### src/rtl/cnn_ctrl_pkg.sv
// Shared definitions for the CNN layer sequencers (conv, pooling, dense).
// Holds the controller state encoding and the output-map size arithmetic.
package cnn_ctrl_pkg;

    typedef enum logic [2:0] {
        ST_IDLE,
        ST_CLEAR,
        ST_FEED,
        ST_DRAIN,
        ST_DONE
    } ctrl_state_t;

    // Output extent of a 3x3 window sliding over `img` pixels with `stride`.
    function automatic int out_dim(input int img, input int stride);
        return (img - 3) / stride + 1;
    endfunction

    function automatic int out_size(input int w, input int h, input int stride);
        return out_dim(w, stride) * out_dim(h, stride);
    endfunction

endpackage

### src/rtl/raster_addr_gen.sv
// Raster-order address counter; saturates at TERM and flags it.
// Used for both the input pixel address and the output result address.
module raster_addr_gen #(
    parameter int ADDR_W = 10,
    parameter int TERM   = 0
) (
    input  logic              clk,
    input  logic              rst,
    input  logic              clr,
    input  logic              en,
    output logic [ADDR_W-1:0] cnt,
    output logic              tc
);

    assign tc = (cnt == ADDR_W'(TERM));

    always_ff @(posedge clk) begin
        if (rst || clr)
            cnt <= '0;
        else if (en && !tc)
            cnt <= cnt + 1'b1;
    end

endmodule

### src/rtl/conv_layer_stream_ctrl.sv
// Sequencer for one 3x3 multi-channel conv block: clears the datapath, streams
// the input map in raster order, and writes the conv results to the output buffer.
module conv_layer_stream_ctrl
    import cnn_ctrl_pkg::*;
#(
    parameter int IMG_Width  = 3,
    parameter int IMG_Height = 3,
    parameter int Datawidth  = 32,
    parameter int Stride     = 1,
    parameter int Channels   = 6,
    parameter int ADDR_W     = 10,
    parameter int TIMEOUT    = 64
) (
    input  logic                          clk,
    input  logic                          rst,
    input  logic                          start,
    output logic                          busy,
    output logic                          done,
    output logic                          err_timeout,
    output logic                          rd_en,
    output logic [ADDR_W-1:0]             rd_addr,
    input  logic [Channels*Datawidth-1:0] rd_data,
    output logic                          conv_clr,
    output logic                          conv_valid_in,
    output logic [Channels*Datawidth-1:0] conv_in,
    input  logic                          conv_valid_out,
    input  logic [Datawidth-1:0]          conv_out,
    output logic                          wr_en,
    output logic [ADDR_W-1:0]             wr_addr,
    output logic [Datawidth-1:0]          wr_data
);

    localparam int P      = IMG_Width * IMG_Height;
    localparam int N_OUT  = out_size(IMG_Width, IMG_Height, Stride);
    localparam int IDLE_W = $clog2(TIMEOUT + 1);

    if (longint'(P) > (longint'(1) << ADDR_W)) begin : g_bad_size
        $error("conv_layer_stream_ctrl: input map does not fit in ADDR_W");
    end
    if (Stride != 1 && Stride != 2) begin : g_bad_stride
        $error("conv_layer_stream_ctrl: Stride must be 1 or 2");
    end

    ctrl_state_t        state, state_nx;
    logic [ADDR_W-1:0]  in_cnt, out_cnt;
    logic               in_tc, out_tc;
    logic [IDLE_W-1:0]  idle_cnt;
    logic               accept, capture, drain_done, timeout_hit;

    assign accept     = (state == ST_IDLE) && start;
    assign capture    = (state == ST_FEED || state == ST_DRAIN) && conv_valid_out && !out_tc;
    // A write still in flight must land before the run is declared complete.
    assign drain_done = (state == ST_DRAIN) && out_tc && !wr_en;
    assign timeout_hit = (state == ST_DRAIN) && !drain_done && !conv_valid_out &&
                         (idle_cnt == IDLE_W'(TIMEOUT - 1));

    raster_addr_gen #(.ADDR_W(ADDR_W), .TERM(P - 1)) u_in_addr (
        .clk (clk),
        .rst (rst),
        .clr (accept),
        .en  (state == ST_FEED),
        .cnt (in_cnt),
        .tc  (in_tc)
    );

    raster_addr_gen #(.ADDR_W(ADDR_W), .TERM(N_OUT)) u_out_addr (
        .clk (clk),
        .rst (rst),
        .clr (accept),
        .en  (capture),
        .cnt (out_cnt),
        .tc  (out_tc)
    );

    always_ff @(posedge clk) begin
        if (rst)
            state <= ST_IDLE;
        else
            state <= state_nx;
    end

    always_comb begin
        state_nx = state;
        case (state)
            ST_IDLE:  if (start) state_nx = ST_CLEAR;
            ST_CLEAR: state_nx = ST_FEED;
            ST_FEED:  if (in_tc) state_nx = ST_DRAIN;
            ST_DRAIN: if (drain_done || timeout_hit) state_nx = ST_DONE;
            ST_DONE:  state_nx = ST_IDLE;
            default:  state_nx = ST_IDLE;
        endcase
    end

    assign busy     = (state == ST_CLEAR) || (state == ST_FEED) || (state == ST_DRAIN);
    assign done     = (state == ST_DONE);
    assign conv_clr = (state == ST_CLEAR);
    assign rd_en    = (state == ST_FEED);
    assign rd_addr  = in_cnt;
    // RAM data arrives one cycle after the read; qualify it with the delayed strobe.
    assign conv_in  = conv_valid_in ? rd_data : '0;

    always_ff @(posedge clk) begin
        if (rst) begin
            conv_valid_in <= 1'b0;
            wr_en         <= 1'b0;
            wr_addr       <= '0;
            wr_data       <= '0;
            idle_cnt      <= '0;
            err_timeout   <= 1'b0;
        end else begin
            conv_valid_in <= rd_en;
            wr_en         <= capture;
            if (capture) begin
                wr_addr <= out_cnt;
                wr_data <= conv_out;
            end
            if (accept || capture)
                idle_cnt <= '0;
            else if (state == ST_DRAIN && !conv_valid_out)
                idle_cnt <= idle_cnt + 1'b1;
            if (accept)
                err_timeout <= 1'b0;
            else if (timeout_hit)
                err_timeout <= 1'b1;
        end
    end

endmodule

### config.mk
export PLATFORM = ihp-sg13g2
export DESIGN_NAME = conv_layer_stream_ctrl
export DESIGN_NICKNAME = d
export VERILOG_FILES = /design/src/rtl/cnn_ctrl_pkg.sv /design/src/rtl/raster_addr_gen.sv /design/src/rtl/conv_layer_stream_ctrl.sv
export SDC_FILE = /design/constraint.sdc
export NUM_CORES = 1
export LEC_CHECK = 0
export BUFFER_PORTS_ARGS = -buffer_cell sg13g2_buf_2
export CAP_MARGIN = 15
export CELL_PAD_IN_SITES_DETAIL_PLACEMENT = 0
export CELL_PAD_IN_SITES_GLOBAL_PLACEMENT = 2
export CORE_ASPECT_RATIO = 1.75
export CORE_UTILIZATION = 22
export DETAILED_ROUTE_END_ITERATION = 12
export PLACE_DENSITY = 0.82
export SKIP_LAST_GASP = 1
export SLEW_MARGIN = 5
export SYNTH_ARGS = -nofsm -noshare
export SYNTH_HDL_FRONTEND = slang
export SYNTH_SLANG_ARGS = --single-unit
### constraint.sdc
create_clock -name clk -period 1.53 [get_ports clk]
set_clock_uncertainty 0.05 [all_clocks]
set_input_delay 0.0765 -clock clk [delete_from_list [all_inputs] [get_ports clk]]
set_output_delay 0.0765 -clock clk [all_outputs]
set_load 0.01 [all_outputs]
==> out/results.tsv, run 1 <==
stage	metric	value	unit
run_status	status	finished, violations left	
run_status	violations	fanout limit	
clocking	path_clk_slew	30	ps
critical_path	rr_worst_depth	6	
sta	hold_viol	0	
grt	grt_usage	8.30	%
sta	holdWs	20.7	ps
sta	tightest_slew	348	ps
yosys	yosysUniqueCellTypes	32	
placement	dp_hpwl	32300	um
grt	grt_pass1_vias	5696	
yosys	synth-seq-area-share	41.0	%
clocking	cts_root_buf	buf_8	
floorplanning	taps	0	
yosys	synth.cell_area	0.00897	mm^2
critical_path	cp-end-kind	primary output	
critical_path	cp_common_cell	buf_1	
yosys	ys_ff_latch	75	
clocking	clock-sinks	75	
cells_and_area	syn_to_final_growth	68.3	%
detailed_routing	avgViaCountPerCell	4.75	
floorplanning	floorplan.rows	70	
critical_path	r2r-start	u_out_addr.cnt[5]$_SDFFE_PP0P_	
floorplanning	dieArea	0.0567	mm^2
floorplanning	core-area	0.0403	mm^2
yosys	synth_area_leaders	dfrbpq_1 41%, and2_1 20%, nor2b_1 7.5%	
detailed_routing	routed_wl	36500	um
yosys	synth_cells	597	
detailed_routing	ant_nets	0	
yosys	synthTopCellsByCount	197 x and2_1, 75 x dfrbpq_1, 74 x nor2b_1	
grt	grt_overflow_total	0	
critical_path	critPathLaunchType	flop	
sta	setup_tns	0	ps
grt	antenna_found_initial	0	
placement	place_ws	195	ps
critical_path	cp.required	1400	ps
critical_path	path_depth	5	
detailed_routing	drtPass1Iterations	4	
sta	period_minus_slack	1380	ps
critical_path	path_class	flop to primary output	
critical_path	cp.arrival	1260	ps
detailed_routing	remaining_drc_errors	0	
critical_path	crit_buf_inv	4	
critical_path	crit_start	conv_valid_in$_SDFF_PP0_	
critical_path	r2r-end	wr_data[4]$_SDFFE_PP0P_	
cells_and_area	nets	1444	
floorplanning	die_h	302	um
hold_path	worstHoldStart	conv_out[19]	
sta	setup_ws	145	ps
clocking	cts_buffers	17	
flow_run	maxCapViolations	0	
sta	post-route-period-util	90.5	%
critical_path	worst-r2r-setup-slack	200	ps
power	finalPower	5.80	mW
critical_path	cp_cell_sequence	buf_8 > buf_1 > buf_1 > and2_1 > buf_2	
critical_path	crit_fanout	8	
clocking	htree_levels	4	
sta	slew_headroom	86.1	%
detailed_routing	drtIter0Drc	333	
floorplanning	ios	479	
clocking	clockBufferDepth	2	
detailed_routing	dr_total_vias	5790	
yosys	ys_warn_count	1	
placement	gp_congestion	0.709	
yosys	synth_top_area_share	41.0	%
yosys	synth_area_leader_cell	dfrbpq_1	
placement	dpl.cell_count	1165	
placement	numPortBuffers	478	
clocking	post_cts.repair.setup_buffers	0	
grt	grt_pass1_wl	49800	um
cells_and_area	final_cell_count_no_fill	1219	
sta	fmax	722	MHz
clocking	cts_tree	done	
power	powerDensity	385	mW/mm^2
critical_path	cp_top_family	buffers and inverters	
sta	setup_violations	0	
cells_and_area	antenna_cells	0	
floorplanning	die_w	188	um
critical_path	cp_slowest_stage_delay	290	ps
critical_path	cp_slowest_cell	dfrbpq_1	
yosys	syn_avg_cell_area	15.0	um^2
hold_path	hold_path.class	primary input to flop	
floorplanning	floorplan.initialDensity	22.3	%
sta	drv_fanout	1	
power	ir_drop	4220	uV
power	power_leakage	1680	nW
grt	grt_start_max_net_pins	17	
yosys	yosys.cell_count.top_type	and2_1	
sta	rsz0062_at_grt	no	
cells_and_area	drive_gt1_share	41.9	%
critical_path	crit_path_end	conv_in[23]	
clocking	clock_latency	300	ps
yosys	synthFlopType	dfrbpq_1	
sta	drv_slew	0	
detailed_routing	routedWlPerCell	29.9	um
-- placed cells by master (no fill, tap or decap) --
master         count
dfrbpq_1          75
buf_8              3
tiehi             75
xnor2_1           15
nand3_1            6
buf_16            16
a21o_1             3
nand2b_1           2
and4_1             1
dlygate4sd3_1     32
and2_1           197
nor2b_1           74
nor3_2             1
xor2_1             4
nor3_1            19
nand4_1            5
a21oi_1           13
buf_1             62
or4_1              3
mux2_1            35
or3_1              4
nand2_1           13
mux2_2             4
buf_2            485
o21ai_1            8
nand3b_1           4
nor4_1             8
and3_1             1
inv_1             19
nor2_1            28
a221oi_1           2
nor2_2             2
-- sequential cells by signal, summed over array words and instances, names as in the netlist --
name	count
conv_valid_in	1
err_timeout	1
idle_cnt	7
state	3
u_in_addr.cnt	10
u_out_addr.cnt	10
wr_addr	10
wr_data	32
wr_en	1
-- power by group --
group | internal (mW) | total [mW] | switching (mW)
Combinational | 0.452 | 0.822 | 0.370
Sequential | 2.72 | 2.74 | 0.0240
Clock | 1.57 | 2.24 | 0.668
Total | 4.74 | 5.80 | 1.06
-- worst min-delay path by stage --
stage                                    end  slack [ps]  cells past startpoint
global placement    err_timeout$_SDFFE_PP0P_         240                      2
CTS                 wr_data[19]$_SDFFE_PP0P_        0.07                      3
floorplan                       conv_in[190]         170                      1
detailed placement  err_timeout$_SDFFE_PP0P_         250                      2
finish              wr_data[19]$_SDFFE_PP0P_          20                      3
global route        wr_data[19]$_SDFFE_PP0P_           4                      3
-- metal layers --
layer | up-vias | share of wire (%) | wire length [um] | GRT usage (%)
Metal3 | 74 | 49 | 17700 | 13.7
Metal5 | - | 0 | 0 | 0
Metal4 | 0 | 1.5 | 544 | 0
Metal1 | 3123 | - | - | -
Metal2 | 2593 | 50 | 18200 | 20.3
-- what timing repair did --
item / in CTS / in global routing
gates resized for setup: 0 / 0
endpoints found under the hold margin: 31 / 1
hold buffers: 31 / 1
-- metrics by stage --
stage / cell area, um^2 / utilization [%]
2_1_floorplan: 9500 / -
3_3_place_gp: 13800 / 34.3
3_5_place_dp: 13800 / 34.3
4_1_cts: 15100 / 37.4
5_1_grt: 15100 / 37.5
6_report: 15100 / 37.5
-- tightest hold or removal path: cells and delay by family --
family,cells,cell delay [ps]
AND/OR/NAND/NOR,1,80
buffers and inverters,1,60
multiplexers,1,110
-- logic make-up (layout without fill, tap and decap cells) --
logic type	after synthesis	after routing	synth area share, %
AND/OR/NAND/NOR	368	368	37.4
flip-flops	75	75	41.0
buffers and inverters	69	617	7.63
multiplexers	39	39	7.97
AO/OA/AOI/OAI	26	26	2.87
XOR/XNOR	19	19	3.08
other	1	75	0.0809
-- final cells by class --
| class | count | area [um^2] |
|---|---|---|
| fillers | 2606 | 25200 |
| repair buffers | 581 | 5420 |
| tie cells | 75 | 544 |
| flip-flops and latches | 75 | 3670 |
| inverters | 14 | 76.2 |
| clock inverters | 5 | 27.2 |
| multi-input cells | 452 | 4600 |
| clock buffers | 17 | 749 |
(Power assumes the default switching activity.)
==> run 2, diff against run 1 <==
- CORE_UTILIZATION: 22 -> 20
- PLACE_DENSITY: 0.82 -> 0.79
- clock period: 1.53 -> 1.2 ns (I/O delays scaled with it)
==> run 2 against run 1 <==
  * The flow still finishes with violations (fanout limit)
  * Design area grew 3.9%
  * Cell count grew 2.3%
  * Hold slack lost 3.8 ps
  * Clock-buffer cell count is the same
  * Critical path type is now flop to flop
  * Critical endpoint is now wr_data[29]$_SDFFE_PP0P_
==> out/results.tsv, run 2 (synthesis results as in run 1) <==
stage	metric	value	unit
floorplanning	ios	479	
run_status	status	finished, violations left	
grt	antenna_found_initial	0	
detailed_routing	avgViaCountPerCell	4.72	
run_status	violations	fanout limit	
sta	setup_violations	0	
sta	hold_viol	0	
grt	grt_usage	7.95	%
critical_path	cp.required	1330	ps
clocking	clock_latency	300	ps
clocking	clockBufferDepth	2	
power	p_int	6.12	mW
flow_run	maxCapViolations	0	
power	power_frac_seq	46.5	%
cells_and_area	final_cell_mix	496 x buf_2, 196 x and2_1, 75 x tiehi, 74 x nor2b_1, 74 x dfrbpq_1	
clocking	cts_tree	done	
power	finalPower	7.50	mW
cells_and_area	drive_gt1_share	44.6	%
clocking	htree_levels	4	
clocking	cts_root_buf	buf_8	
detailed_routing	routedWlPerCell	30.5	um
critical_path	cp-end-kind	flop	
power	power_leakage	1880	nW
power	ir_drop	5420	uV
detailed_routing	drtIter0Drc	268	
cells_and_area	final_common_cell	buf_2	
cells_and_area	final_cell_area	0.0157	mm^2
cells_and_area	multi_input_area	0.00464	mm^2
detailed_routing	routed_wl	38000	um
placement	gp_congestion	0.709	
critical_path	cp.arrival	1310	ps
power	switchingPower	1.38	mW
grt	grt_pass1_wl	51800	um
power	switching_share	18.4	%
grt	grt_start_max_net_pins	17	
critical_path	crit_fanout	8	
detailed_routing	drtPass1Iterations	4	
sta	drv_slew	0	
power	share_comb_of_total_power	15.3	%
sta	period_minus_slack	1180	ps
critical_path	path_class	flop to flop	
floorplanning	die_h	315	um
sta	fmax	850	MHz
critical_path	critPathLaunchType	flop	
floorplanning	die_w	195	um
placement	dp_hpwl	33800	um
sta	tightest_slew	229	ps
detailed_routing	ant_nets	0	
floorplanning	floorplan.rows	73	
cells_and_area	antenna_cells	0	
floorplanning	floorplan.initialDensity	20.4	%
cells_and_area	syn_to_final_growth	74.8	%
power	clockPowerShare	38.2	%
cells_and_area	largest_reg_flops	32	
placement	dpl_cell_area	0.0141	mm^2
detailed_routing	remaining_drc_errors	0	
floorplanning	dieArea	0.0615	mm^2
clocking	path_clk_slew	30	ps
cells_and_area	largest_register	wr_data	
sta	rsz0062_at_grt	yes	
cells_and_area	nets	1472	
sta	drv_fanout	1	
placement	numPortBuffers	478	
sta	slew_headroom	90.9	%
cells_and_area	seqCellArea	0.00368	mm^2
grt	grt_pass1_vias	5965	
detailed_routing	dr_total_vias	5889	
sta	post-route-period-util	98.0	%
floorplanning	taps	0	
hold_path	hold_path.class	primary input to flop	
clocking	clock-sinks	75	
power	powerDensity	478	mW/mm^2
cells_and_area	fillers	2918	
grt	grt_overflow_total	0	
clocking	cts_buffers	17	
floorplanning	core-area	0.0440	mm^2
sta	holdWs	16.9	ps
run 2: layer usage:
metal,routed length [um],GRT usage [%],share of wire (%)
Metal5,0,0,0
Metal4,646,0,1.7
Metal3,17800,13.0,47
Metal2,19600,19.5,51
run 2: area by class of cell:
type / instances / share of cell area [%]
tie: 75 / 3.47
timing repair buffer: 609 / 38.0
clock inverter: 5 / 0.174
clock buffer: 17 / 4.78
multi-input combinational: 452 / 29.6
sequential: 75 / 23.4
inverter: 14 / 0.486
run 2: repair_timing:
action,in CTS,in global routing
resized for setup,7,41
hold buffers,33,0
hold endpoints to repair,34,0
setup endpoints to repair,122,176
setup buffers,4,4
pin swaps,4,5
run 2: worst paths after layout:
kind | from | to | slack (ps) | cells past startpoint
worst max-delay path | state[2]$_SDFFE_PP0P_ | wr_data[29]$_SDFFE_PP0P_ | 20 | 6
worst min-delay path | conv_out[3] | wr_data[3]$_SDFFE_PP0P_ | 20 | 3
worst max register to register | state[2]$_SDFFE_PP0P_ | wr_data[29]$_SDFFE_PP0P_ | 20 | 6
worst min register to register | err_timeout$_SDFFE_PP0P_ | err_timeout$_SDFFE_PP0P_ | 240 | 2
run 2: power groups by stage:
stage	sequential, mW	clock [mW]	combinational (mW)
6_report	3.49	2.87	1.14
4_1_cts	3.49	2.93	1.11
5_1_grt	3.49	3.03	1.24
3_5_place_dp	3.52	0	1.04
3_3_place_gp	3.52	0	1.04
2_1_floorplan	3.52	0	0.449
run 2: worst max-delay path, stage by stage, from the launching register on:
cell      delay (ps)
dfrbpq_1         210
nand3b_1         120
buf_2            140
nor2_2           120
buf_4            150
buf_4            120
mux2_1           150
run 2: metrics by stage:
| step | setup TNS [ps] | cells | util, % | setup slack (ps) |
|---|---|---|---|---|
| 2_1_floorplan | -774 | 671 | - | -23.8 |
| 3_3_place_gp | 0 | 1186 | 32.1 | 8.29 |
| 3_5_place_dp | 0 | 1186 | 32.1 | 0.944 |
| 4_1_cts | -46.9 | 1245 | 35.2 | -23.3 |
| 5_1_grt | -766 | 1247 | 35.7 | -36.7 |
| 6_report | 0 | 1247 | 35.7 | 23.5 |
